[src/rtl/tennis_match_scorer_if.sv]
// Scoreboard bus for the tennis match scorer.
// Point strobes in, score, pulse and winner outputs back.
interface tennis_match_scorer_if #(
  parameter int GW = 5
);
  logic          pl1;
  logic          pl2;
  logic          new_match;
  logic [4:0]    p1_pts;
  logic [4:0]    p2_pts;
  logic [GW-1:0] p1_games;
  logic [GW-1:0] p2_games;
  logic [2:0]    p1_sets;
  logic [2:0]    p2_sets;
  logic          tiebreak;
  logic [1:0]    game_won;
  logic [1:0]    set_won;
  logic          p1_win;
  logic          p2_win;

  modport master (
    output pl1, pl2, new_match,
    input  p1_pts, p2_pts, p1_games, p2_games,
    input  p1_sets, p2_sets, tiebreak,
    input  game_won, set_won, p1_win, p2_win
  );

  modport slave (
    input  pl1, pl2, new_match,
    output p1_pts, p2_pts, p1_games, p2_games,
    output p1_sets, p2_sets, tiebreak,
    output game_won, set_won, p1_win, p2_win
  );
endinterface

[src/rtl/tennis_match_scorer.sv]
// Two-player tennis match scorer: points, games, sets, winner.
// Every point resolves game/set/match in a single clock edge.
module tennis_match_scorer #(
  parameter int GAMES_TO_WIN = 6,
  parameter int SETS_TO_WIN  = 2,
  parameter int NO_AD        = 0,
  parameter int TIEBREAK_EN  = 1,
  parameter int TB_POINTS    = 7,
  parameter int GW           = 5
) (
  input  logic clk,
  input  logic rst,
  tennis_match_scorer_if.slave bus
);

  localparam logic [1:0] S_PLAY = 2'd0;
  localparam logic [1:0] S_TB   = 2'd1;
  localparam logic [1:0] S_OVER = 2'd2;

  localparam int GCAP = (1 << GW) - 2;

  localparam logic [5:0]  L_TBP  = TB_POINTS[5:0];
  localparam logic [GW:0] L_GTW  = GAMES_TO_WIN[GW:0];
  localparam logic [GW:0] L_GCAP = GCAP[GW:0];
  localparam logic [GW:0] L_GONE = 1;
  localparam logic [GW:0] L_GTWO = 2;
  localparam logic [2:0]  L_STW  = SETS_TO_WIN[2:0];

  logic [1:0]    r_state;
  logic [4:0]    r_p1_pts;
  logic [4:0]    r_p2_pts;
  logic [GW-1:0] r_p1_games;
  logic [GW-1:0] r_p2_games;
  logic [2:0]    r_p1_sets;
  logic [2:0]    r_p2_sets;
  logic          r_tiebreak;
  logic [1:0]    r_game_won;
  logic [1:0]    r_set_won;
  logic          r_p1_win;
  logic          r_p2_win;

  logic [1:0]    w_state;
  logic [4:0]    w_p1_pts;
  logic [4:0]    w_p2_pts;
  logic [GW-1:0] w_p1_games;
  logic [GW-1:0] w_p2_games;
  logic [2:0]    w_p1_sets;
  logic [2:0]    w_p2_sets;
  logic          w_tiebreak;
  logic [1:0]    w_game_won;
  logic [1:0]    w_set_won;
  logic          w_p1_win;
  logic          w_p2_win;

  logic w_p1;
  logic w_p2;
  logic w_go;

  // Scores are handled as winner (x) / loser (y) and mapped back.
  logic [5:0]  w_xp;
  logic [5:0]  w_yp;
  logic [GW:0] w_xg;
  logic [GW:0] w_yg;
  logic [2:0]  w_xs;
  logic        w_gw;
  logic        w_sw;
  logic        w_tb;
  logic        w_over;

  assign w_p1 = bus.pl1 & ~bus.pl2;
  assign w_p2 = bus.pl2 & ~bus.pl1;
  assign w_go = (w_p1 | w_p2) & (r_state != S_OVER);

  // Next-state scoring for one point, or match restart.
  always_comb begin
    w_state    = r_state;
    w_p1_pts   = r_p1_pts;
    w_p2_pts   = r_p2_pts;
    w_p1_games = r_p1_games;
    w_p2_games = r_p2_games;
    w_p1_sets  = r_p1_sets;
    w_p2_sets  = r_p2_sets;
    w_tiebreak = r_tiebreak;
    w_game_won = 2'b00;
    w_set_won  = 2'b00;
    w_p1_win   = r_p1_win;
    w_p2_win   = r_p2_win;

    w_xp   = w_p1 ? {1'b0, r_p1_pts} : {1'b0, r_p2_pts};
    w_yp   = w_p1 ? {1'b0, r_p2_pts} : {1'b0, r_p1_pts};
    w_xg   = w_p1 ? {1'b0, r_p1_games} : {1'b0, r_p2_games};
    w_yg   = w_p1 ? {1'b0, r_p2_games} : {1'b0, r_p1_games};
    w_xs   = w_p1 ? r_p1_sets : r_p2_sets;
    w_gw   = 1'b0;
    w_sw   = 1'b0;
    w_tb   = r_tiebreak;
    w_over = 1'b0;

    unique case (1'b1)
      (r_state == S_OVER): begin
        if (bus.new_match) begin
          w_state    = S_PLAY;
          w_p1_pts   = '0;
          w_p2_pts   = '0;
          w_p1_games = '0;
          w_p2_games = '0;
          w_p1_sets  = '0;
          w_p2_sets  = '0;
          w_tiebreak = 1'b0;
          w_p1_win   = 1'b0;
          w_p2_win   = 1'b0;
        end
      end
      (r_state == S_TB): begin
        if (w_go) begin
          w_xp = w_xp + 6'd1;
          if (w_xp >= L_TBP && w_xp >= w_yp + 6'd2) begin
            w_xp = '0;
            w_yp = '0;
            w_gw = 1'b1;
            w_xg = L_GTW + L_GONE;
            w_sw = 1'b1;
          end else if (w_xp == 6'd31 && w_yp == 6'd31) begin
            w_xp = 6'd30;
            w_yp = 6'd30;
          end
        end
      end
      default: begin
        if (w_go) begin
          w_xp = w_xp + 6'd1;
          if ((NO_AD != 0) ? (w_xp == 6'd4)
              : (w_xp >= 6'd4 && w_xp >= w_yp + 6'd2)) begin
            w_xp = '0;
            w_yp = '0;
            w_gw = 1'b1;
            w_xg = w_xg + L_GONE;
            if (w_xg >= L_GTW && w_xg >= w_yg + L_GTWO) begin
              w_sw = 1'b1;
            end else if (TIEBREAK_EN != 0 && w_xg == L_GTW
                         && w_yg == L_GTW) begin
              w_tb    = 1'b1;
              w_state = S_TB;
            end else if (TIEBREAK_EN == 0 && w_xg == L_GCAP
                         && w_yg == L_GCAP) begin
              w_xg = w_xg - L_GONE;
              w_yg = w_yg - L_GONE;
            end
          end else if (w_xp == 6'd4 && w_yp == 6'd4) begin
            w_xp = 6'd3;
            w_yp = 6'd3;
          end
        end
      end
    endcase

    if (w_sw) begin
      w_xs = w_xs + 3'd1;
      w_xp = '0;
      w_yp = '0;
      w_xg = '0;
      w_yg = '0;
      w_tb = 1'b0;
      if (w_xs == L_STW) begin
        w_over  = 1'b1;
        w_state = S_OVER;
      end else begin
        w_state = S_PLAY;
      end
    end

    if (w_go && w_p1) begin
      w_p1_pts   = w_xp[4:0];
      w_p2_pts   = w_yp[4:0];
      w_p1_games = w_xg[GW-1:0];
      w_p2_games = w_yg[GW-1:0];
      w_p1_sets  = w_xs;
      w_tiebreak = w_tb;
      w_game_won = {w_gw, 1'b0};
      w_set_won  = {w_sw, 1'b0};
      w_p1_win   = w_over;
    end else if (w_go) begin
      w_p2_pts   = w_xp[4:0];
      w_p1_pts   = w_yp[4:0];
      w_p2_games = w_xg[GW-1:0];
      w_p1_games = w_yg[GW-1:0];
      w_p2_sets  = w_xs;
      w_tiebreak = w_tb;
      w_game_won = {1'b0, w_gw};
      w_set_won  = {1'b0, w_sw};
      w_p2_win   = w_over;
    end
  end

  // Score registers with asynchronous clear.
  always_ff @(posedge clk or negedge rst) begin
    if (!rst) begin
      r_state    <= S_PLAY;
      r_p1_pts   <= '0;
      r_p2_pts   <= '0;
      r_p1_games <= '0;
      r_p2_games <= '0;
      r_p1_sets  <= '0;
      r_p2_sets  <= '0;
      r_tiebreak <= 1'b0;
      r_game_won <= 2'b00;
      r_set_won  <= 2'b00;
      r_p1_win   <= 1'b0;
      r_p2_win   <= 1'b0;
    end else begin
      r_state    <= w_state;
      r_p1_pts   <= w_p1_pts;
      r_p2_pts   <= w_p2_pts;
      r_p1_games <= w_p1_games;
      r_p2_games <= w_p2_games;
      r_p1_sets  <= w_p1_sets;
      r_p2_sets  <= w_p2_sets;
      r_tiebreak <= w_tiebreak;
      r_game_won <= w_game_won;
      r_set_won  <= w_set_won;
      r_p1_win   <= w_p1_win;
      r_p2_win   <= w_p2_win;
    end
  end

  assign bus.p1_pts   = r_p1_pts;
  assign bus.p2_pts   = r_p2_pts;
  assign bus.p1_games = r_p1_games;
  assign bus.p2_games = r_p2_games;
  assign bus.p1_sets  = r_p1_sets;
  assign bus.p2_sets  = r_p2_sets;
  assign bus.tiebreak = r_tiebreak;
  assign bus.game_won = r_game_won;
  assign bus.set_won  = r_set_won;
  assign bus.p1_win   = r_p1_win;
  assign bus.p2_win   = r_p2_win;

endmodule

[src/flat_wrapper.sv]
// flat-port wrapper written by rule: the top's interface ports become plain ports
module tennis_match_scorer_flat 
#(
  parameter int GAMES_TO_WIN = 6,
  parameter int SETS_TO_WIN  = 2,
  parameter int NO_AD        = 0,
  parameter int TIEBREAK_EN  = 1,
  parameter int TB_POINTS    = 7,
  parameter int GW           = 5
)
  (clk, rst, bus_pl1, bus_pl2, bus_new_match, bus_p1_pts, bus_p2_pts, bus_p1_games, bus_p2_games, bus_p1_sets, bus_p2_sets, bus_tiebreak, bus_game_won, bus_set_won, bus_p1_win, bus_p2_win);
  tennis_match_scorer_if #(.GW(GW)) bus_i ();
  input  logic clk;
  input  logic rst;
  input wire logic [$bits(bus_i.pl1)-1:0] bus_pl1;
  input wire logic [$bits(bus_i.pl2)-1:0] bus_pl2;
  input wire logic [$bits(bus_i.new_match)-1:0] bus_new_match;
  output wire logic [$bits(bus_i.p1_pts)-1:0] bus_p1_pts;
  output wire logic [$bits(bus_i.p2_pts)-1:0] bus_p2_pts;
  output wire logic [$bits(bus_i.p1_games)-1:0] bus_p1_games;
  output wire logic [$bits(bus_i.p2_games)-1:0] bus_p2_games;
  output wire logic [$bits(bus_i.p1_sets)-1:0] bus_p1_sets;
  output wire logic [$bits(bus_i.p2_sets)-1:0] bus_p2_sets;
  output wire logic [$bits(bus_i.tiebreak)-1:0] bus_tiebreak;
  output wire logic [$bits(bus_i.game_won)-1:0] bus_game_won;
  output wire logic [$bits(bus_i.set_won)-1:0] bus_set_won;
  output wire logic [$bits(bus_i.p1_win)-1:0] bus_p1_win;
  output wire logic [$bits(bus_i.p2_win)-1:0] bus_p2_win;
  assign bus_i.pl1 = bus_pl1;
  assign bus_i.pl2 = bus_pl2;
  assign bus_i.new_match = bus_new_match;
  assign bus_p1_pts = bus_i.p1_pts;
  assign bus_p2_pts = bus_i.p2_pts;
  assign bus_p1_games = bus_i.p1_games;
  assign bus_p2_games = bus_i.p2_games;
  assign bus_p1_sets = bus_i.p1_sets;
  assign bus_p2_sets = bus_i.p2_sets;
  assign bus_tiebreak = bus_i.tiebreak;
  assign bus_game_won = bus_i.game_won;
  assign bus_set_won = bus_i.set_won;
  assign bus_p1_win = bus_i.p1_win;
  assign bus_p2_win = bus_i.p2_win;
  tennis_match_scorer #(.GAMES_TO_WIN(GAMES_TO_WIN), .SETS_TO_WIN(SETS_TO_WIN), .NO_AD(NO_AD), .TIEBREAK_EN(TIEBREAK_EN), .TB_POINTS(TB_POINTS), .GW(GW)) u_core (.clk(clk), .rst(rst), .bus(bus_i));
endmodule
[config.mk]
export PLATFORM = ihp-sg13g2
export DESIGN_NAME = tennis_match_scorer_flat
export DESIGN_NICKNAME = d
export VERILOG_FILES = /design/src/rtl/tennis_match_scorer_if.sv /design/src/rtl/tennis_match_scorer.sv /design/src/flat_wrapper.sv
export SDC_FILE = /design/constraint.sdc
export NUM_CORES = 1
export LEC_CHECK = 0
export ABC_AREA = 0
export BUFFER_PORTS_ARGS = -buffer_cell sg13g2_buf_4
export CAP_MARGIN = 20
export CORE_UTILIZATION = 40
export CTS_CLUSTER_DIAMETER = 60
export DETAILED_ROUTE_END_ITERATION = 7
export SYNTH_ARGS = -nofsm -noshare
export SYNTH_HDL_FRONTEND = slang
export SYNTH_SLANG_ARGS = --single-unit
export TNS_END_PERCENT = 5
[constraint.sdc]
create_clock -name clk -period 5.3 [get_ports clk]
set_input_delay 0.53 -clock clk [delete_from_list [all_inputs] [get_ports clk]]
set_output_delay 0.53 -clock clk [all_outputs]
set_load 0.05 [all_outputs]
[ihp-sg13g2_excerpts/config.mk]
# Some lines of ihp-sg13g2/config.mk
# The design's config.mk overrides what is set with ?=.
export DONT_USE_CELLS += \
sg13g2_lgcp_1 \
sg13g2_sighold \
sg13g2_slgcp_1 \
sg13g2_dfrbp_2
export CORE_MARGIN ?= 17.5
export PLACE_DENSITY ?= 0.65
export MIN_ROUTING_LAYER    ?= Metal2
export MAX_ROUTING_LAYER    ?= Metal5
[ihp-sg13g2_excerpts/tech.lef]
# Some lines of ihp-sg13g2/lef/sg13g2_tech.lef
LAYER Metal2
  TYPE ROUTING ;
  DIRECTION VERTICAL ;
  PITCH 0.48 ;
  WIDTH 0.20 ;
END Metal2
LAYER Metal3
  TYPE ROUTING ;
  DIRECTION HORIZONTAL ;
  PITCH 0.42 ;
  WIDTH 0.20 ;
END Metal3
LAYER Metal4
  TYPE ROUTING ;
  DIRECTION VERTICAL ;
  PITCH 0.48 ;
  WIDTH 0.20 ;
END Metal4
LAYER Metal5
  TYPE ROUTING ;
  DIRECTION HORIZONTAL ;
  PITCH 0.42 ;
  WIDTH 0.20 ;
END Metal5
# Some lines of ihp-sg13g2/lef/sg13g2_stdcell.lef
SITE CoreSite
  CLASS CORE ;
  SIZE 0.48 BY 3.78 ;
END CoreSite
[ihp-sg13g2_excerpts/setRC.tcl]
# Some lines of ihp-sg13g2/setRC.tcl
# kohm/um and pF/um, for estimates until the routed wires are extracted.
set_layer_rc -layer Metal2 -resistance 2.53519E-03 -capacitance 1.69121E-04
set_layer_rc -layer Metal3 -resistance 1.54329E-03 -capacitance 1.82832E-04
set_layer_rc -layer Metal4 -resistance 6.31424E-04 -capacitance 1.66454E-04
set_layer_rc -layer Metal5 -resistance 6.84051E-04 -capacitance 8.57431E-05
set_wire_rc -signal -resistance 2.07259E-03 -capacitance 1.73072E-04
set_wire_rc -clock -resistance 2.48603E-03 -capacitance 1.44812E-04
[ihp-sg13g2_excerpts/cells.lib]
/* Parts of the Liberty data used for synthesis and timing (excerpt, values as in the source).
   Cells: for some kinds of gate, the type with the most instances after synthesis (run 1). It also
   covers part of the worst setup path after layout (run 1). Some of that path's arcs have their
   delay table, with only the index points near the path's slews and loads. Of an arc's conditions,
   only those that set its delay on the path are kept. The other tables are samples, cut to their
   first index points. Other cells, attributes and tables are omitted. */
/* ihp-sg13g2/lib/sg13g2_stdcell_typ_1p20V_25C.lib */
library (sg13g2_stdcell_typ_1p20V_25C) {
  delay_model : table_lookup;
  capacitive_load_unit (1,pf);
  leakage_power_unit : "1pW";
  time_unit : "1ns";
  voltage_unit : "1V";
  nom_temperature : 25;
  nom_voltage : 1.2;
  operating_conditions (sg13g2_stdcell_typ_1p20V_25C) {
    process : 1;
    temperature : 25;
    voltage : 1.2;
  }
  power_lut_template (POWER_7x7ds1) {
    variable_1 : input_transition_time;
    variable_2 : total_output_net_capacitance;
  }
  lu_table_template (TIMING_DELAY_7x7ds1) {
    variable_1 : input_net_transition;
    variable_2 : total_output_net_capacitance;
  }
  power_lut_template (passive_POWER_7x1ds1) {
    variable_1 : input_transition_time;
  }
  cell (sg13g2_a21o_1) {
    area : 12.7008;
    pin (X) {
      direction : "output";
      function : "((A1*A2)+B1)";
      timing () {
        related_pin : "A2";
        timing_sense : positive_unate;
        timing_type : combinational;
        when : "!B1";
        cell_fall (TIMING_DELAY_7x7ds1) {
          index_1 ("0.0186, 0.0966, 0.174");
          index_2 ("0.001, 0.0234");
          values ( \
            "0.100553, 0.165033", \
            "0.131804, 0.196942", \
            "0.153553, 0.220067" \
          );
        }
      }
    }
    pin (A1) {
      direction : "input";
      capacitance : 0.00271758;
      rise_capacitance : 0.00270998;
      fall_capacitance : 0.00272519;
    }
    pin (A2) {
      direction : "input";
      capacitance : 0.00280734;
      rise_capacitance : 0.00285139;
      fall_capacitance : 0.00276328;
    }
    pin (B1) {
      direction : "input";
      capacitance : 0.00263163;
      rise_capacitance : 0.00269596;
      fall_capacitance : 0.00256731;
    }
  }
  cell (sg13g2_buf_1) {
    area : 7.2576;
    pin (X) {
      direction : "output";
      function : "A";
      timing () {
        related_pin : "A";
        timing_sense : positive_unate;
        timing_type : combinational;
        cell_rise (TIMING_DELAY_7x7ds1) {
          index_1 ("0.0186, 0.0966, 0.174, 0.3294");
          index_2 ("0.001, 0.0234, 0.039, 0.0648");
          values ( \
            "0.0497009, 0.115315, 0.158891, 0.230819", \
            "0.0829743, 0.149228, 0.192875, 0.26469", \
            "0.103788, 0.170779, 0.214343, 0.286279", \
            "0.132908, 0.202704, 0.246186, 0.317797" \
          );
        }
      }
    }
    pin (A) {
      direction : "input";
      capacitance : 0.00226339;
      rise_capacitance : 0.00229273;
      fall_capacitance : 0.00223405;
    }
  }
  cell (sg13g2_dfrbpq_1) {
    area : 48.9888;
    cell_leakage_power : 510.516;
    pin (Q) {
      direction : "output";
      function : "IQ";
    }
    pin (CLK) {
      direction : "input";
      capacitance : 0.00276968;
      rise_capacitance : 0.00296935;
      fall_capacitance : 0.00253673;
      internal_power () {
        rise_power (passive_POWER_7x1ds1) {
          index_1 ("0.0186, 0.0966, 0.174");
          values ( \
            "0.0110468, 0.0106605, 0.0106869" \
          );
        }
      }
    }
    pin (D) {
      direction : "input";
      capacitance : 0.00141962;
      rise_capacitance : 0.00140953;
      fall_capacitance : 0.00142972;
    }
    pin (RESET_B) {
      direction : "input";
      capacitance : 0.00508666;
      rise_capacitance : 0.00509659;
      fall_capacitance : 0.00507838;
    }
    ff (IQ,IQN) {
      clear : "RESET_B'";
      clocked_on : "CLK";
      next_state : "D";
    }
  }
  cell (sg13g2_mux2_1) {
    area : 18.144;
    pin (X) {
      direction : "output";
      function : "(!S*A0)+(S*A1)";
      timing () {
        related_pin : "S";
        timing_sense : negative_unate;
        timing_type : combinational;
        when : "(A0 * !A1)";
        cell_fall (TIMING_DELAY_7x7ds1) {
          index_1 ("0.0186, 0.0966, 0.174");
          index_2 ("0.001, 0.0234, 0.039, 0.0648");
          values ( \
            "0.138607, 0.204684, 0.240811, 0.299048", \
            "0.171992, 0.237997, 0.274246, 0.332492", \
            "0.193266, 0.259153, 0.295551, 0.353757" \
          );
        }
      }
    }
    pin (A0) {
      direction : "input";
      capacitance : 0.00278055;
      rise_capacitance : 0.00282301;
      fall_capacitance : 0.00273808;
    }
    pin (A1) {
      direction : "input";
      capacitance : 0.00288461;
      rise_capacitance : 0.0029269;
      fall_capacitance : 0.00284232;
    }
    pin (S) {
      direction : "input";
      capacitance : 0.00505031;
      rise_capacitance : 0.00509659;
      fall_capacitance : 0.00500403;
    }
  }
  cell (sg13g2_nand2_1) {
    area : 7.2576;
    cell_leakage_power : 81.2456;
    pin (Y) {
      direction : "output";
      function : "!(A*B)";
    }
    pin (A) {
      direction : "input";
      capacitance : 0.00288593;
      rise_capacitance : 0.00292764;
      fall_capacitance : 0.00284422;
    }
    pin (B) {
      direction : "input";
      capacitance : 0.00297812;
      rise_capacitance : 0.00309603;
      fall_capacitance : 0.0028602;
    }
  }
  cell (sg13g2_nand2b_1) {
    area : 9.072;
    pin (Y) {
      direction : "output";
      function : "!(!A_N*B)";
      timing () {
        related_pin : "A_N";
        timing_sense : positive_unate;
        timing_type : combinational;
        cell_rise (TIMING_DELAY_7x7ds1) {
          index_1 ("0.0186, 0.0966, 0.174");
          index_2 ("0.001, 0.0234");
          values ( \
            "0.0520899, 0.117563", \
            "0.0854411, 0.151485", \
            "0.106475, 0.173123" \
          );
        }
      }
    }
    pin (A_N) {
      direction : "input";
      capacitance : 0.00224218;
      rise_capacitance : 0.0022721;
      fall_capacitance : 0.00221226;
    }
    pin (B) {
      direction : "input";
      capacitance : 0.00302537;
      rise_capacitance : 0.00314371;
      fall_capacitance : 0.00290704;
    }
  }
  cell (sg13g2_nor2_1) {
    area : 7.2576;
    cell_leakage_power : 82.9235;
    pin (Y) {
      direction : "output";
      function : "!(A+B)";
      timing () {
        related_pin : "B";
        timing_sense : negative_unate;
        timing_type : combinational;
        cell_fall (TIMING_DELAY_7x7ds1) {
          index_1 ("0.174, 0.3294");
          index_2 ("0.001, 0.0234, 0.039");
          values ( \
            "0.0545436, 0.154157, 0.198188", \
            "0.0688692, 0.205559, 0.262306" \
          );
        }
      }
    }
    pin (A) {
      direction : "input";
      capacitance : 0.00304068;
      rise_capacitance : 0.00301218;
      fall_capacitance : 0.00306918;
    }
    pin (B) {
      direction : "input";
      capacitance : 0.00291906;
      rise_capacitance : 0.00299277;
      fall_capacitance : 0.00284534;
    }
  }
  cell (sg13g2_o21ai_1) {
    area : 9.072;
    cell_leakage_power : 126.64;
    pin (Y) {
      direction : "output";
      function : "!((A1+A2)*B1)";
      timing () {
        related_pin : "A2";
        timing_sense : negative_unate;
        timing_type : combinational;
        cell_rise (TIMING_DELAY_7x7ds1) {
          index_1 ("0.0186, 0.0966");
          index_2 ("0.001, 0.0234");
          values ( \
            "0.0584838, 0.216364", \
            "0.0878974, 0.251992" \
          );
        }
      }
      internal_power () {
        related_pin : "B1";
        rise_power (POWER_7x7ds1) {
          index_1 ("0.0186, 0.0966");
          index_2 ("0.001, 0.0234, 0.039");
          values ( \
            "0.00172614, 0.00224959, 0.00224182", \
            "0.00156982, 0.00200902, 0.00204874" \
          );
        }
      }
    }
    pin (A1) {
      direction : "input";
      capacitance : 0.00337155;
      rise_capacitance : 0.00346418;
      fall_capacitance : 0.00327892;
    }
    pin (A2) {
      direction : "input";
      capacitance : 0.0033406;
      rise_capacitance : 0.00352754;
      fall_capacitance : 0.00315366;
    }
    pin (B1) {
      direction : "input";
      capacitance : 0.00320963;
      rise_capacitance : 0.00329962;
      fall_capacitance : 0.00311964;
    }
  }
}
==> After elaboration in Yosys (flattened, before gate mapping) <==
Index checks and enable logic that the tools add are counted.
{ "classes": {"n_eq_ne": 13, "order_cmp": 5, "bitwise_logic": 6, "n_mul": 0, "addsub": 5, "n_div": 0, "n_mux": 84, "n_reduce_logical": 18, "shift": 0} }
{ "ops": {"columns": ["op", "count"], "rows": [
  ["$mux W5", 34],
  ["$pmux W5 S2", 3],
  ["$mux W3", 9],
  ["$mux W1", 26],
  ["$eq A6 B3 Y1 const B", 4],
  ["$ge A6 B3 Y1 const B", 3],
  ["$mux W2", 9],
  ["$reduce_bool A3 Y1", 5],
  ["$add A5 B1 Y6 const B", 2],
  ["$add A6 B2 Y6 const B", 2],
  ["$eq A6 B5 Y1 const B", 2],
  ["$ge A6 B6 Y1", 2],
  ["$logic_and A1 B1 Y1", 7],
  ["$reduce_and A6 Y1", 1],
  ["$pmux W1 S2", 2],
  ["$pmux W2 S2", 1],
  ["$reduce_and A2 Y1", 2],
  ["$reduce_bool A2 Y1", 2],
  ["$add A3 B1 Y3 const B", 1],
  ["$and A1 B1 Y1", 3],
  ["$eq A3 B2 Y1 const B", 1],
  ["$ne A3 B1 Y1 const B", 1],
  ["$ne A3 B2 Y1 const B", 1],
  ["$eq A2 B1 Y1 const B", 1],
  ["6 further kinds", 7]
]} }
{ "word_totals": {"latch_bits": 0, "register_bits": 35, "elab_cells": 143, "ram_bits": 0, "output_inout_bits": 33, "mem_bits_ro": 0, "memories": 0} }

==> Logic depth before layout (Yosys ltp) <==
Gate-level depths: netlist (run 1).
{ "depth": {"ltp_word": 14, "ltp_mapped": 14} }

==> Least setup slack after synthesis (run 1) <==
Ideal clock, no wire load.
{ "synth_timing": {"path_kind": "input to register", "start": "input port bus_pl1", "end": "register u_core.r_p1_sets[2] (netlist: u_core.bus.p1_sets[2])", "path_slack_ns": 3.194, "required_ns": 5.172, "stages": 11, "path_buffers": 3, "setup_time_ns": 0.128, "arrival_time_ns": 1.978, "path_cell_list": "nor2b_2 > buf_8 > buf_2 > mux2_1 > a221oi_1 > buf_4 > nand4_1 > nand2b_1 > o21ai_1 > mux2_1 > o21ai_1"} }
{ "synth_between": {"elab_chain_len": 11} }
{ "synth_lines": {"columns": ["element", "line_no", "source"], "rows": [
  ["start, declared", "flat_wrapper.sv:15", "input wire logic [$bits(bus_i.pl1)-1:0] bus_pl1;"],
  ["$and A1 B1 Y1", "tennis_match_scorer.sv:70", "assign w_p1 = bus.pl1 & ~bus.pl2;"],
  ["$mux W5, on equally long branches", "tennis_match_scorer.sv:92, tennis_match_scorer.sv:91", null],
  ["$add A6 B2 Y6 / $add A5 B1 Y6 (equally long branches)", "tennis_match_scorer.sv:138, tennis_match_scorer.sv:137", null],
  ["$ge A6 B6 Y1 / $ge A6 B3 Y1 (equally long branches)", "tennis_match_scorer.sv:138", "if (w_xg >= L_GTW && w_xg >= w_yg + L_GTWO) begin"],
  ["$logic_and A1 B1 Y1", "tennis_match_scorer.sv:138", null],
  ["$mux W1", "tennis_match_scorer.sv:138", null],
  ["$mux W1", "tennis_match_scorer.sv:132", "if ((NO_AD != 0) ? (w_xp == 6'd4)"],
  ["$mux W1", "tennis_match_scorer.sv:130", "if (w_go) begin"],
  ["$pmux W1 S2", "tennis_match_scorer.sv:99", "unique case (1'b1)"],
  ["$mux W3", "tennis_match_scorer.sv:157", "if (w_sw) begin"],
  ["$mux W3", "tennis_match_scorer.sv:172", "if (w_go && w_p1) begin"],
  ["end signal, assigned", "tennis_match_scorer.sv:216", "r_p1_sets <= w_p1_sets;"],
  ["end, declared", "tennis_match_scorer.sv:34", "logic [2:0] r_p1_sets;"]
]} }
Several ways; a longest one is shown, not always the timed one.
A chain may end at the register's enable or synchronous reset.

==> Worst setup path after layout (run 1) <==
{ "layout_timing": {"start": "input port bus_pl2", "end": "register u_core.r_p2_games[3] (netlist: u_core.bus.p2_games[3])"} }
{ "layout_between": {"elab_chain_len": 13} }
{ "layout_lines": {"columns": ["element", "line_no", "source"], "rows": [
  ["start, declared", "flat_wrapper.sv:16", "input wire logic [$bits(bus_i.pl2)-1:0] bus_pl2;"],
  ["$not A1 Y1", "tennis_match_scorer.sv:70", null],
  ["$and A1 B1 Y1", "tennis_match_scorer.sv:70", null],
  ["$mux W5, on equally long branches", "tennis_match_scorer.sv:92, tennis_match_scorer.sv:91", null],
  ["$add A6 B2 Y6 / $add A5 B1 Y6 (equally long branches)", "tennis_match_scorer.sv:138, tennis_match_scorer.sv:137", null],
  ["$ge A6 B6 Y1 / $ge A6 B3 Y1 (equally long branches)", "tennis_match_scorer.sv:138", null],
  ["$logic_and A1 B1 Y1", "tennis_match_scorer.sv:138", null],
  ["$mux W1", "tennis_match_scorer.sv:138", null],
  ["$mux W1", "tennis_match_scorer.sv:132", null],
  ["$mux W1", "tennis_match_scorer.sv:130", null],
  ["$pmux W1 S2", "tennis_match_scorer.sv:99", null],
  ["$mux W5", "tennis_match_scorer.sv:157", null],
  ["$mux W5", "tennis_match_scorer.sv:182", "end else if (w_go) begin"],
  ["$mux W5", "tennis_match_scorer.sv:172", null],
  ["end signal, assigned", "tennis_match_scorer.sv:215", "r_p2_games <= w_p2_games;"],
  ["end, declared", "tennis_match_scorer.sv:33", "logic [GW-1:0] r_p2_games;"]
]} }
Several ways; a longest one is shown, not always the timed one.

==> Cells and area after synthesis (run 1), for the excerpt's cell types <==
{ "synth_cells_by_type": {"columns": ["cell_type", "count", "total_area_um2"], "rows": [
  ["nand2_1", 54, 391.9],
  ["o21ai_1", 53, 480.8],
  ["nor2_1", 38, 275.8],
  ["dfrbpq_1", 35, 1714.6],
  ["a21o_1", 19, 241.3],
  ["nand2b_1", 19, 172.4],
  ["buf_1", 17, 123.4],
  ["mux2_1", 16, 290.3],
  ["types not in the excerpt (27)", 191, 2019.0],
  ["total", 442, 5709.5]
]} }

==> Worst setup path after layout (run 1), arc by arc <==
With extracted wires. A load is pins plus wire; the timer also models wire resistance, so a delay can differ from the table's value at that load.
{ "layout_launch": {"path_kind": "input to register", "input_arrival_ns": 0.5300} }
{ "layout_path_arcs": {"columns": ["cell_type", "pins", "edge_in_out", "input_wire_delay_ns", "input_slew_ns", "load_cap_pF", "cell_delay_ns"], "rows": [
  ["buf_4", "A->X", "rise->rise", 0.0000, 0.0001, 0.0168, 0.0738],
  ["nand2b_1", "A_N->Y", "rise->rise", 0.0002, 0.0325, 0.0074, 0.0766],
  ["buf_1", "A->X", "rise->rise", 0.0000, 0.0443, 0.0332, 0.1537],
  ["buf_1", "A->X", "rise->rise", 0.0006, 0.1411, 0.0352, 0.1942],
  ["mux2_1", "S->X", "rise->fall", 0.0005, 0.1492, 0.0297, 0.2669],
  ["a221oi_1", "A1->Y", "fall->rise", 0.0003, 0.1086, 0.0117, 0.2350],
  ["nor2_1", "B->Y", "rise->fall", 0.0002, 0.2115, 0.0047, 0.0760],
  ["o21ai_1", "A2->Y", "fall->rise", 0.0000, 0.0537, 0.0080, 0.1220],
  ["a221oi_1", "A2->Y", "rise->fall", 0.0002, 0.1154, 0.0161, 0.1658],
  ["o21ai_1", "A1->Y", "fall->rise", 0.0003, 0.1441, 0.0131, 0.1962],
  ["buf_1", "A->X", "rise->rise", 0.0001, 0.1755, 0.0398, 0.2161],
  ["o21ai_1", "A1->Y", "rise->fall", 0.0013, 0.1677, 0.0184, 0.1781],
  ["a21o_1", "A2->X", "fall->fall", 0.0001, 0.1414, 0.0038, 0.1526]
]} }
{ "layout_capture": {"arrival_time_ns": 2.6408, "required_ns": 5.4076, "path_slack_ns": 2.7668} }

==> summary.md, run 1 <==
| Metric | Value |
|---|---|
| Status | `finished clean` |
| Crit share post-route | `0.478` |
| RR Endpoint | `u_core.bus.p2_games[3]$_DFFE_PN0P_` |
| Netlist Area Pre-Place | `5710 um2` |
| DRT Pass-1 Iters | `4` |
| Hold depth | `2` |
| Hold buffer count at cts | `0` |
| Commonest cells in the netlist | `nand2_1 (54), o21ai_1 (53), nor2_1 (38), dfrbpq_1 (35), a21oi_1 (28)` |
| Detailed-route DRC error count | `0` |
| Slew headroom | `0.840` |
| # clock sinks | `35` |
| Max incr delay on CP | `0.27 ns` |
| Root Driver | `buf_4` |
| Arrival @ worst endpoint | `2.64 ns` |
| Cts repair resizes | `0` |
| Area share of the largest cell type after synthesis | `0.300` |
| Row cnt | `31` |
| Buf/Inv on CP | `4` |
| Vias in the first global route | `3206` |
| GR Overflow Total | `0` |
| Fillers | `901` |
| Vias per cell | `between 6 and 7` |
| Post-Route Skew | `0.00388 ns` |
| Worst VDD drop | `1940 uV` |
| Worst Hold Endpoint | `u_core.bus.p1_win$_DFFE_PN0P_` |
| Avg Inst Size Synth | `12.9 um2` |
| Largest net degree at the start of global routing | `9` |
| First-pass GRT wire length | `roughly 20 mm` |
| DR WL/cell | `24.8 um` |
| Max-fanout violation count | `0` |
| Critical Path Stages | `13` |
| Final min period | `2.53 ns` |
| N_diodes | `0` |
| P&R area growth vs syn | `8.77%` |
| Via Count | `around 3.3k` |
| Initial antenna violation count | `0` |
| Yosys top cell by area | `dfrbpq_1` |
| CP top delay family | `compound AO/OA/AOI/OAI gates` |
| Max_cap viols | `0` |
| Number of synthesized register bits | `35` |
| Clk slew on worst S/H paths | `0.04 ns` |
| Core Box Area | `13900 um2` |
| Critical path peak fanout | `8` |
| CP Launch Type | `input port` |
| Starting Density | `0.409` |
| Post-route setup slack | `2.77 ns` |
| CTS max path bufs | `2` |
| I/O pin cnt | `38` |
| TritonCTS clock tree | `done` |
| Leak | `507 nW` |
| Clock latency at the later pin of the worst-skew pair | `0.22 ns` |
| RSZ-0062 raised after global routing | `false` |
| Clock buffer count from CTS | `9` |
| Die H | `154 um` |
| CP endpoint kind | `flip-flop` |
| H-tree depth | `3` |
| Achievable Freq | `a little under 400 MHz` |
| Number of tap instances | `0` |
| Worst-case reg-to-reg path depth | `12` |
| Die area | `23900 um2` |
| Slowest cell on the critical path | `mux2_1` |
| Main synth FF type | `dfrbpq_1` |
| Dpl hpwl | `9.73 mm` |
| Pins Over Slew Limit | `0` |
| Share of post-route cells with drive strength above 1 | `0.112` |
| Total Wirelength | `12.2 mm` |
| Final ANT Viol Nets | `0` |
| Synth cell types | `35` |
| Setup CP Type | `input port to flip-flop` |
| Setup TNS | `0 ns` |
| PwrDens | `182 nW/um2` |
| Post-Place Setup Slack | `about 2.6 ns` |
| Sequential share of the synthesized area | `0.300` |
| FF-to-FF setup slack | `2.95 ns` |
| Most numerous cell in the Yosys netlist | `nand2_1` |
| Critical Path RT | `5.41 ns` |
| Least-Margin Pin Slew | `around 0.4 ns` |
| Gr usage total | `0.0709` |
| Post-layout nets | `~490` |
| DRT iter0 DRCs | `297` |
| Finish-stage setup viols | `0` |
| Hold_sp | `u_core.bus.p1_win$_DFFE_PN0P_` |
| PortBufs | `37` |
| Syn nets | `447` |
| Min-delay worst type | `flip-flop to flip-flop` |
| Synth warn | `1` |
| Gate Count Post-Synth | `approximately 440` |
| Horiz. Die Dim | `154 um` |
| Fin. Hold Viols | `0` |
| Post-CTS Setup Bufs | `0` |
| Synth area leaders | `dfrbpq_1 (30%), o21ai_1 (8.4%), nand2_1 (6.9%)` |
| Gpl congestion | `roughly 0.47` |
| R2R Path Start | `u_core.bus.p1_games[2]$_DFFE_PN0P_` |
| Cell chain of the critical path | `buf_4 > nand2b_1 > buf_1 > buf_1 > mux2_1 > a221oi_1 > nor2_1 > o21ai_1 > a221oi_1 > o21ai_1 > buf_1 > o21ai_1 > a21o_1` |
worst reg2reg max path: cells and delay by family, from the launching register on:
kind                   cells  stage delay [ns]
buffers and inverters      3             0.50
muxes                      1             0.20
AOI/OAI and AO/OA          4             0.75
and+or+nand+nor            4             0.57
DFF                        1             0.20
kinds of logic after synthesis:
| family | Yosys count | share of synthesized area |
|---|---|---|
| AOI/OAI and AO/OA | 124 | 0.224 |
| xor gates and xnor gates | 8 | 0.0203 |
| buffers and inverters | 60 | 0.101 |
| DFF | 35 | 0.300 |
| muxes | 17 | 0.0543 |
| and+or+nand+nor | 198 | 0.299 |
cell usage in the layout, fill, tap and decap left out, types with 2 or more instances in the layout:
cell type / count
xnor2_1: 4
dfrbpq_1: 35
nand2_1: 54
inv_1: 21
buf_4: 46
nand4_1: 8
a22oi_1: 12
a21o_1: 19
o21ai_1: 53
nand2b_1: 19
nand3b_1: 3
and2_1: 19
nor2b_1: 8
buf_1: 40
nor2_1: 38
a221oi_1: 11
nand3_1: 17
xor2_1: 4
mux2_1: 16
nor3_1: 11
or2_1: 7
or4_1: 4
nor4_1: 2
nand2_2: 3
a21oi_1: 28
through the flow:
| stage | hold slack (ns) | area [um2] | util | std cells | total power, mW |
|---|---|---|---|---|---|
| after floorplan | 0.309 | 5710 | - | 442 | 0.881 |
| after global placement | 0.284 | 6050 | 0.434 | 476 | 0.998 |
| after detailed placement | 0.288 | 6050 | 0.434 | 476 | 1.00 |
| after CTS | 0.299 | 6210 | 0.445 | 490 | 1.14 |
| after global routing | 0.316 | 6210 | 0.445 | 490 | 1.20 |
| final | 0.296 | 6210 | 0.445 | 490 | 1.13 |
flip-flops by register name (all words and copies together) (netlist names), 2 cells and up:
| name | cells |
|---|---|
| u_core.bus.game_won | 2 |
| u_core.bus.p1_games | 5 |
| u_core.bus.p1_pts | 5 |
| u_core.bus.p1_sets | 3 |
| u_core.bus.p2_games | 5 |
| u_core.bus.p2_pts | 5 |
| u_core.bus.p2_sets | 3 |
| u_core.bus.set_won | 2 |
| u_core.r_state | 2 |
per-layer routing:
layer   vias up  GRT usage  share of wire  wire length [um]
Metal5        -          0         0.0060                73
Metal4        7    0.00153          0.054               653
Metal3      103      0.109           0.44              5370
Metal2     1523      0.181           0.50              6080
Metal1     1637          -              -                 -
how the worst max path moves through the flow:
stage                  from                                  to  slack [ns]
finish              bus_pl2  u_core.bus.p2_games[3]$_DFFE_PN0P_        2.77
global route        bus_pl2  u_core.bus.p2_games[2]$_DFFE_PN0P_        2.58
CTS                 bus_pl2  u_core.bus.p2_games[3]$_DFFE_PN0P_        2.81
detailed placement  bus_pl2  u_core.bus.p2_games[4]$_DFFE_PN0P_        2.57
global placement    bus_pl2  u_core.bus.p2_games[1]$_DFFE_PN0P_        2.66
floorplan           bus_pl1   u_core.bus.p1_sets[2]$_DFFE_PN0P_        3.19
where the power goes:
group	internal, mW	switching [mW]
combinational	0.200	0.325
sequential	0.434	0.0422
clock	0.0650	0.0654
final cells by class:
class                   instances  area (um2)  area share
inverters                      17        94.3      0.0152
repair buffers                 77         827       0.133
flip-flops and latches         35        1710       0.276
clock buffers                   9         131      0.0210
clock inverters                 5        27.2     0.00438
multi-input cells             347        3420       0.550
Note: power is estimated with default switching activity, not from simulation.
==> run 2: changes to the inputs <==
==> constraint.sdc (replaced) <==
create_clock -name clk -period 2.5 [get_ports clk]
set_input_delay 0.25 -clock clk [delete_from_list [all_inputs] [get_ports clk]]
set_output_delay 0.25 -clock clk [all_outputs]
set_load 0.05 [all_outputs]
==> run 2 against run 1 <==
Against the previous run:
- highest routed layer is now Metal4
- combinational power rose by 110%
- global-route usage barely moved
- non-clock buffer count rose by 2
- worst hold slack got worse by 0.11 ns
- critical endpoint is now u_core.bus.p2_games[1]$_DFFE_PN0P_
- cell area rose by 0.29%
- die area did not move
- cell count rose by 0.41%
- sequential share of layout area fell by 0.080 points
- utilization rose by 0.13 points
- clock skew rose by 0.0024 ns
==> summary.md, run 2 (synthesis results as in run 1) <==
| Metric | Value |
|---|---|
| Status | `finished clean` |
| GR Overflow Total | `0 (unchanged)` |
| Root Driver | `buf_4` |
| Achievable Freq | `approximately 450 MHz` |
| Gr busiest metal | `Metal2` |
| Post-Place Setup Slack | `0.0863 ns (-2.49 ns)` |
| Most frequent cells in the layout | `nand2_1 (54), o21ai_1 (53), buf_4 (46)` |
| Power share of the combinational group | `0.462 (-0.002)` |
| H-tree depth | `3 (unchanged)` |
| DR WL/cell | `24.7 um (-0.79%)` |
| Die H | `154 um (unchanged)` |
| Post-Route Skew | `0.00626 ns (+0.00237 ns)` |
| Wire length on Metal2 | `6.19 mm (+1.8%)` |
| DRT Pass-1 Iters | `4 (unchanged)` |
| Most common cell after layout, fill and taps aside | `nand2_1` |
| Critical path peak fanout | `8 (unchanged)` |
| Dpl hpwl | `9.59 mm (-1.4%)` |
| CP Launch Type | `flip-flop` |
| Setup CP Type | `flip-flop to flip-flop` |
| Metal3 Use GR | `0.114 (+0.00514)` |
| Metal4 Use GR | `0 (-0.00153)` |
| Cts repair resizes | `0 (unchanged)` |
| Clock latency at the later pin of the worst-skew pair | `0.23 ns (about the same)` |
| Finish-stage setup viols | `0 (unchanged)` |
| Vias in the first global route | `3196 (-0.31%)` |
| Post-layout nets | `494 (+0.41%)` |
| Pins Over Slew Limit | `0 (unchanged)` |
| Crit share post-route | `0.884` |
| Vias per cell | `6.59 (-1.2%)` |
| Number of tap instances | `0 (unchanged)` |
| Total Wirelength | `12.1 mm (-0.39%)` |
| Final min period | `around 2.2 ns` |
| Final ANT Viol Nets | `0 (unchanged)` |
| WL Metal3 | `5.53 mm (+3.1%)` |
| Min-delay worst type | `input port to flip-flop` |
| Worst setup path endpoint | `u_core.bus.p2_games[1]$_DFFE_PN0P_` |
| Max_cap viols | `0 (unchanged)` |
| Gr usage total | `0.0706 (-0.000376)` |
| Row cnt | `31 (unchanged)` |
| DRT iter0 DRCs | `209 (-30%)` |
| Worst VDD drop | `5490 uV (+180%)` |
| Slew headroom | `0.838 (-0.00123)` |
| R2R Path Start | `u_core.bus.p1_games[1]$_DFFE_PN0P_` |
| Switching share of power | `0.384 (+0.00149)` |
| Clk pwr share | `0.115 (about the same)` |
| P&R area growth vs syn | `9.09%` |
| Critical Path RT | `2.61 ns (-2.80 ns)` |
| N_diodes | `0 (unchanged)` |
| CTS max path bufs | `2 (unchanged)` |
| PortBufs | `37 (unchanged)` |
| Internal power | `1.48 mW (+110%)` |
| Worst-case reg-to-reg path depth | `10 (-2)` |
| Setup TNS | `0 ns (unchanged)` |
| Psw | `0.923 mW (+110%)` |
| Clk slew on worst S/H paths | `0.04 ns (about the same)` |
| Share of post-route cells with drive strength above 1 | `0.116 (+0.00361)` |
| Largest net degree at the start of global routing | `9 (unchanged)` |
| # clock sinks | `35 (unchanged)` |
| Post-route setup slack | `0.290 ns (-2.48 ns)` |
| Fin. Hold Viols | `0 (unchanged)` |
| Least-Margin Pin Slew | `0.405 ns (+0.00308 ns)` |
| Horiz. Die Dim | `154 um (unchanged)` |
| Hold buffer count at cts | `0 (unchanged)` |
| Core Box Area | `13900 um2 (unchanged)` |
| Gpl congestion | `0.471 (-0.68%)` |
| Initial antenna violation count | `0 (unchanged)` |
| RSZ-0062 raised after global routing | `false` |
| TritonCTS clock tree | `done` |
| Post-CTS Setup Bufs | `0 (unchanged)` |
| FF-to-FF setup slack | `0.29 ns (-2.66 ns)` |
| Sequential fraction of design power | `0.423 (+0.002)` |
| CP endpoint kind | `flip-flop` |
| Clock buffer count from CTS | `9 (unchanged)` |
| First-pass GRT wire length | `19.7 mm (-0.66%)` |
| Metal4 wire len | `403 um (-38%)` |
| Detailed-route DRC error count | `0 (unchanged)` |
| Via Count | `3243 (-0.83%)` |
| I/O pin cnt | `38 (unchanged)` |
| PwrDens | `386 nW/um2 (+110%)` |
| RR Endpoint | `u_core.bus.p2_games[1]$_DFFE_PN0P_` |
| GRT Metal2 Usage | `0.175 (-0.00691)` |
| Arrival @ worst endpoint | `2.32 ns (-0.32 ns)` |
| Leak | `503 nW (-0.78%)` |
| Beginning of the critical path | `u_core.bus.p1_games[1]$_DFFE_PN0P_` |
| Max-fanout violation count | `0 (unchanged)` |
| Starting Density | `0.409 (unchanged)` |
| Die area | `23900 um2 (unchanged)` |
==> run 2: changes by cell type in the layout (fill, tap and decap cells not counted), sizes merged <==
cell  before  now
buf       86   88
==> run 2: through the flow <==
step | instance area [um2] | hold slack [ns] | std cells | util | power [mW]
after floorplan | 5710 | 0.309 | 442 | - | 1.87
after global placement | 6070 | 0.283 | 478 | 0.435 | 2.13
after detailed placement | 6070 | 0.282 | 478 | 0.435 | 2.13
after CTS | 6230 | 0.177 | 492 | 0.447 | 2.41
after global routing | 6230 | 0.166 | 492 | 0.447 | 2.56
final | 6230 | 0.188 | 492 | 0.447 | 2.41
==> run 2: critical path, cell delays in order (launching register included) <==
cell and delay (ns):
dfrbpq_1 0.27, nand2_2 0.13, mux2_2 0.19, buf_1 0.15
nor3_2 0.16, nor3_1 0.07, or4_1 0.21, a221oi_1 0.20
o21ai_1 0.26, o21ai_1 0.29, a21o_1 0.17
==> run 2: how the worst min path moves through the flow <==
stage	start	to	slack, ns	cells after the start
detailed placement	u_core.bus.p1_win$_DFFE_PN0P_	u_core.bus.p1_win$_DFFE_PN0P_	0.28	2
finish	bus_new_match	u_core.bus.p2_sets[1]$_DFF_PN0_	0.19	2
global placement	u_core.bus.p1_win$_DFFE_PN0P_	u_core.bus.p1_win$_DFFE_PN0P_	0.28	2
global route	bus_new_match	u_core.bus.p2_sets[1]$_DFF_PN0_	0.17	2
floorplan	u_core.r_state[0]$_DFFE_PN0P_	u_core.r_state[0]$_DFFE_PN0P_	0.31	2
CTS	bus_new_match	u_core.bus.p2_sets[1]$_DFF_PN0_	0.18	2
==> run 2: final cells by class <==
cell class,count,area [um2]
clock buffer,9,131
clock inverter,5,27.2
inverter,17,94.3
sequential,35,1710
multi-input combinational,347,3420
fill,911,7720
timing repair buffer,79,846
==> run 2: metal layers <==
layer	vias up	share of wire
Metal1	1647	-
Metal5	-	0
Metal3	81	0.46
Metal2	1515	0.51
Metal4	0	0.033
==> run 2: power by group through the flow <==
stage | combinational, mW | clock (mW) | sequential, mW
floorplan | 0.701 | 0 | 1.17
global placement | 1.10 | 0 | 1.03
detailed placement | 1.11 | 0 | 1.03
CTS | 1.11 | 0.282 | 1.02
global route | 1.21 | 0.312 | 1.03
finish | 1.11 | 0.276 | 1.02
==> run 3: changes to the inputs <==
==> constraint.sdc (replaced) <==
create_clock -name clk -period 1.9 [get_ports clk]
set_input_delay 0.19 -clock clk [delete_from_list [all_inputs] [get_ports clk]]
set_output_delay 0.19 -clock clk [all_outputs]
set_load 0.05 [all_outputs]
==> run 3 against run 2 <==
Against the previous run:
- die area is the same
- worst setup slack lost 0.25 ns
- register-to-register slack lost 0.25 ns
- total power grew 41%
- critical path depth grew 3
- cell area grew 11%
- sequential share of layout area shrank 2.5 points
==> summary.md, run 3 (synthesis results as in run 1) <==
| Metric | Value |
|---|---|
| # clock sinks | `35 (unchanged)` |
| Metal4 Use GR | `0.000192 (+0.000192)` |
| Critical path peak fanout | `5 (-3)` |
| Fillers | `901 (-1.1%)` |
| PwrDens | `487 nW/um2 (+26%)` |
| Achievable Freq | `538 MHz (+19%)` |
| Detailed-route DRC error count | `0 (unchanged)` |
| Post-Place Setup Slack | `-0.194 ns (-0.281 ns)` |
| DRT iter0 DRCs | `255 (+22%)` |
| TritonCTS clock tree | `done` |
| Max_cap viols | `0 (unchanged)` |
| Root Driver | `buf_4` |
| Row cnt | `31 (unchanged)` |
| Metal3 Use GR | `0.118 (+0.00353)` |
| Final min period | `1.86 ns (-0.350 ns)` |
| Status | `finished clean` |
| CTS max path bufs | `2 (unchanged)` |
| Finish-stage setup viols | `0 (unchanged)` |
| FF-to-FF setup slack | `0.04 ns (-0.25 ns)` |
| Share of post-route cells with drive strength above 1 | `0.163 (+0.0476)` |
| RSZ-0062 raised after global routing | `true` |
| Hold buffer count at cts | `0 (unchanged)` |
| Critical Path RT | `2.00 ns (-0.61 ns)` |
| P&R area growth vs syn | `21.6%` |
| Slew headroom | `0.829 (-0.00985)` |
| Max-fanout violation count | `0 (unchanged)` |
| Clock buffer count from CTS | `9 (unchanged)` |
| Leak | `464 nW (-7.9%)` |
| Number of tap instances | `0 (unchanged)` |
| Gpl congestion | `0.485 (+3.0%)` |
| N_diodes | `0 (unchanged)` |
| GR Overflow Total | `0 (unchanged)` |
| Die area | `23900 um2 (unchanged)` |
| DR WL/cell | `23.7 um (-4.0%)` |
| I/O pin cnt | `38 (unchanged)` |
| First-pass GRT wire length | `21.3 mm (+8.3%)` |
| Gr busiest metal | `Metal2` |
| Die H | `154 um (unchanged)` |
| GRT Metal2 Usage | `0.197 (+0.0228)` |
| Worst VDD drop | `8940 uV (+63%)` |
| CP Launch Type | `flip-flop` |
| Post-Route Skew | `0.0164 ns (+0.0101 ns)` |
| Most frequent cells in the layout | `buf_1 (102), nand2_1 (54), o21ai_1 (53)` |
| Post-layout nets | `575 (+16%)` |
| Pins Over Slew Limit | `0 (unchanged)` |
| Core Util, Final | `0.498 (+0.0511)` |
| Fin. Hold Viols | `0 (unchanged)` |
| Final ANT Viol Nets | `0 (unchanged)` |
| Clk slew on worst S/H paths | `0.04 ns (about the same)` |
| Initial antenna violation count | `0 (unchanged)` |
| Crit share post-route | `0.979 (+0.0948)` |
| Vias in the first global route | `3485 (+9.0%)` |
| Vias per cell | `6.30 (-4.4%)` |
| Horiz. Die Dim | `154 um (unchanged)` |
| Setup CP Type | `flip-flop to flip-flop` |
| Core Box Area | `13900 um2 (unchanged)` |
| Total Wirelength | `13.6 mm (+12%)` |
| Largest net degree at the start of global routing | `9 (unchanged)` |
| Post-route setup slack | `0.0404 ns (-0.250 ns)` |
| Most common cell after layout, fill and taps aside | `buf_1` |
| H-tree depth | `3 (unchanged)` |
| Gr usage total | `0.0766 (+0.00602)` |
| Least-Margin Pin Slew | `0.430 ns (+0.0247 ns)` |
| Min-delay worst type | `input port to flip-flop` |
| Arrival @ worst endpoint | `1.96 ns (-0.36 ns)` |
| Dpl hpwl | `10.7 mm (+11%)` |
| PortBufs | `37 (unchanged)` |
| DRT Pass-1 Iters | `4 (unchanged)` |
| CP endpoint kind | `flip-flop` |
| Clock latency at the later pin of the worst-skew pair | `0.23 ns (about the same)` |
| Via Count | `3622 (+12%)` |
| Starting Density | `0.409 (unchanged)` |
[run 3: cell count changes in the layout (fill, tap and decap cells not counted), moves of 4 or more]
cell	change
dfrbpq_1	-11
buf_2	+16
buf_4	+4
dfrbpq_2	+11
buf_1	+62
[run 3: metal layers]
| metal | wire length, um | vias up |
|---|---|---|
| Metal5 | 12 | - |
| Metal4 | 691 | 2 |
| Metal3 | 5830 | 118 |
| Metal2 | 7070 | 1698 |
| Metal1 | - | 1804 |
[run 3: worst max-delay path, stage by stage (launching register included)]
cell and delay (ns):
dfrbpq_1 0.23, buf_4 0.14, inv_1 0.08, or4_1 0.19
o21ai_1 0.05, a221oi_1 0.06, o21ai_1 0.14, a221oi_1 0.11
buf_2 0.12, buf_1 0.08, o21ai_1 0.17, buf_1 0.13
mux2_1 0.17, o21ai_1 0.08
[run 3: worst paths after layout]
path / start / depth (start not counted) / endpoint
setup / recovery: u_core.bus.p1_games[0]$_DFFE_PN0P_ / 13 / u_core.bus.p1_sets[2]$_DFFE_PN0P_
min in group asynchronous: rst / 1 / u_core.bus.set_won[0]$_DFF_PN0_
max in group asynchronous: rst / 3 / u_core.bus.p1_games[4]$_DFFE_PN0P_
setup reg to reg: u_core.bus.p1_games[0]$_DFFE_PN0P_ / 13 / u_core.bus.p1_sets[2]$_DFFE_PN0P_
hold / removal: bus_new_match / 2 / u_core.bus.p2_sets[1]$_DFF_PN0_
hold reg to reg: u_core.bus.p1_win$_DFFE_PN0P_ / 2 / u_core.bus.p1_win$_DFFE_PN0P_
[run 3: through the flow]
stage	cell area (um2)	hold WS [ns]	setup TNS (ns)	instances	power, mW
6_report	6940	0.130	0	575	3.38
5_1_grt	6940	0.114	-0.584	575	3.58
4_1_cts	6810	0.119	0	562	3.32
3_5_place_dp	6630	0.283	-3.42	545	2.92
3_3_place_gp	6630	0.283	-1.17	545	2.89
2_1_floorplan	5720	0.269	0	442	2.47
[run 3: area by class of cell]
type,instances,area [um2],share of cell area
repair buffers,160,1510,0.217
clock buffers,11,145,0.0209
inverters,17,98.0,0.0141
multi-input cells,347,3430,0.494
clock inverters,5,27.2,0.00392
flip-flops and latches,35,1730,0.250
[run 3: timing repair]
action,4_1_cts,5_1_grt
setup buffers,1,13
pin swaps,1,13
gates resized for setup,1,14
setup endpoints to repair,5,21
[run 3: power by group]
group / switching, mW / internal (mW)
registers: 0.110 / 1.23
logic: 0.978 / 0.678
clock network: 0.197 / 0.193
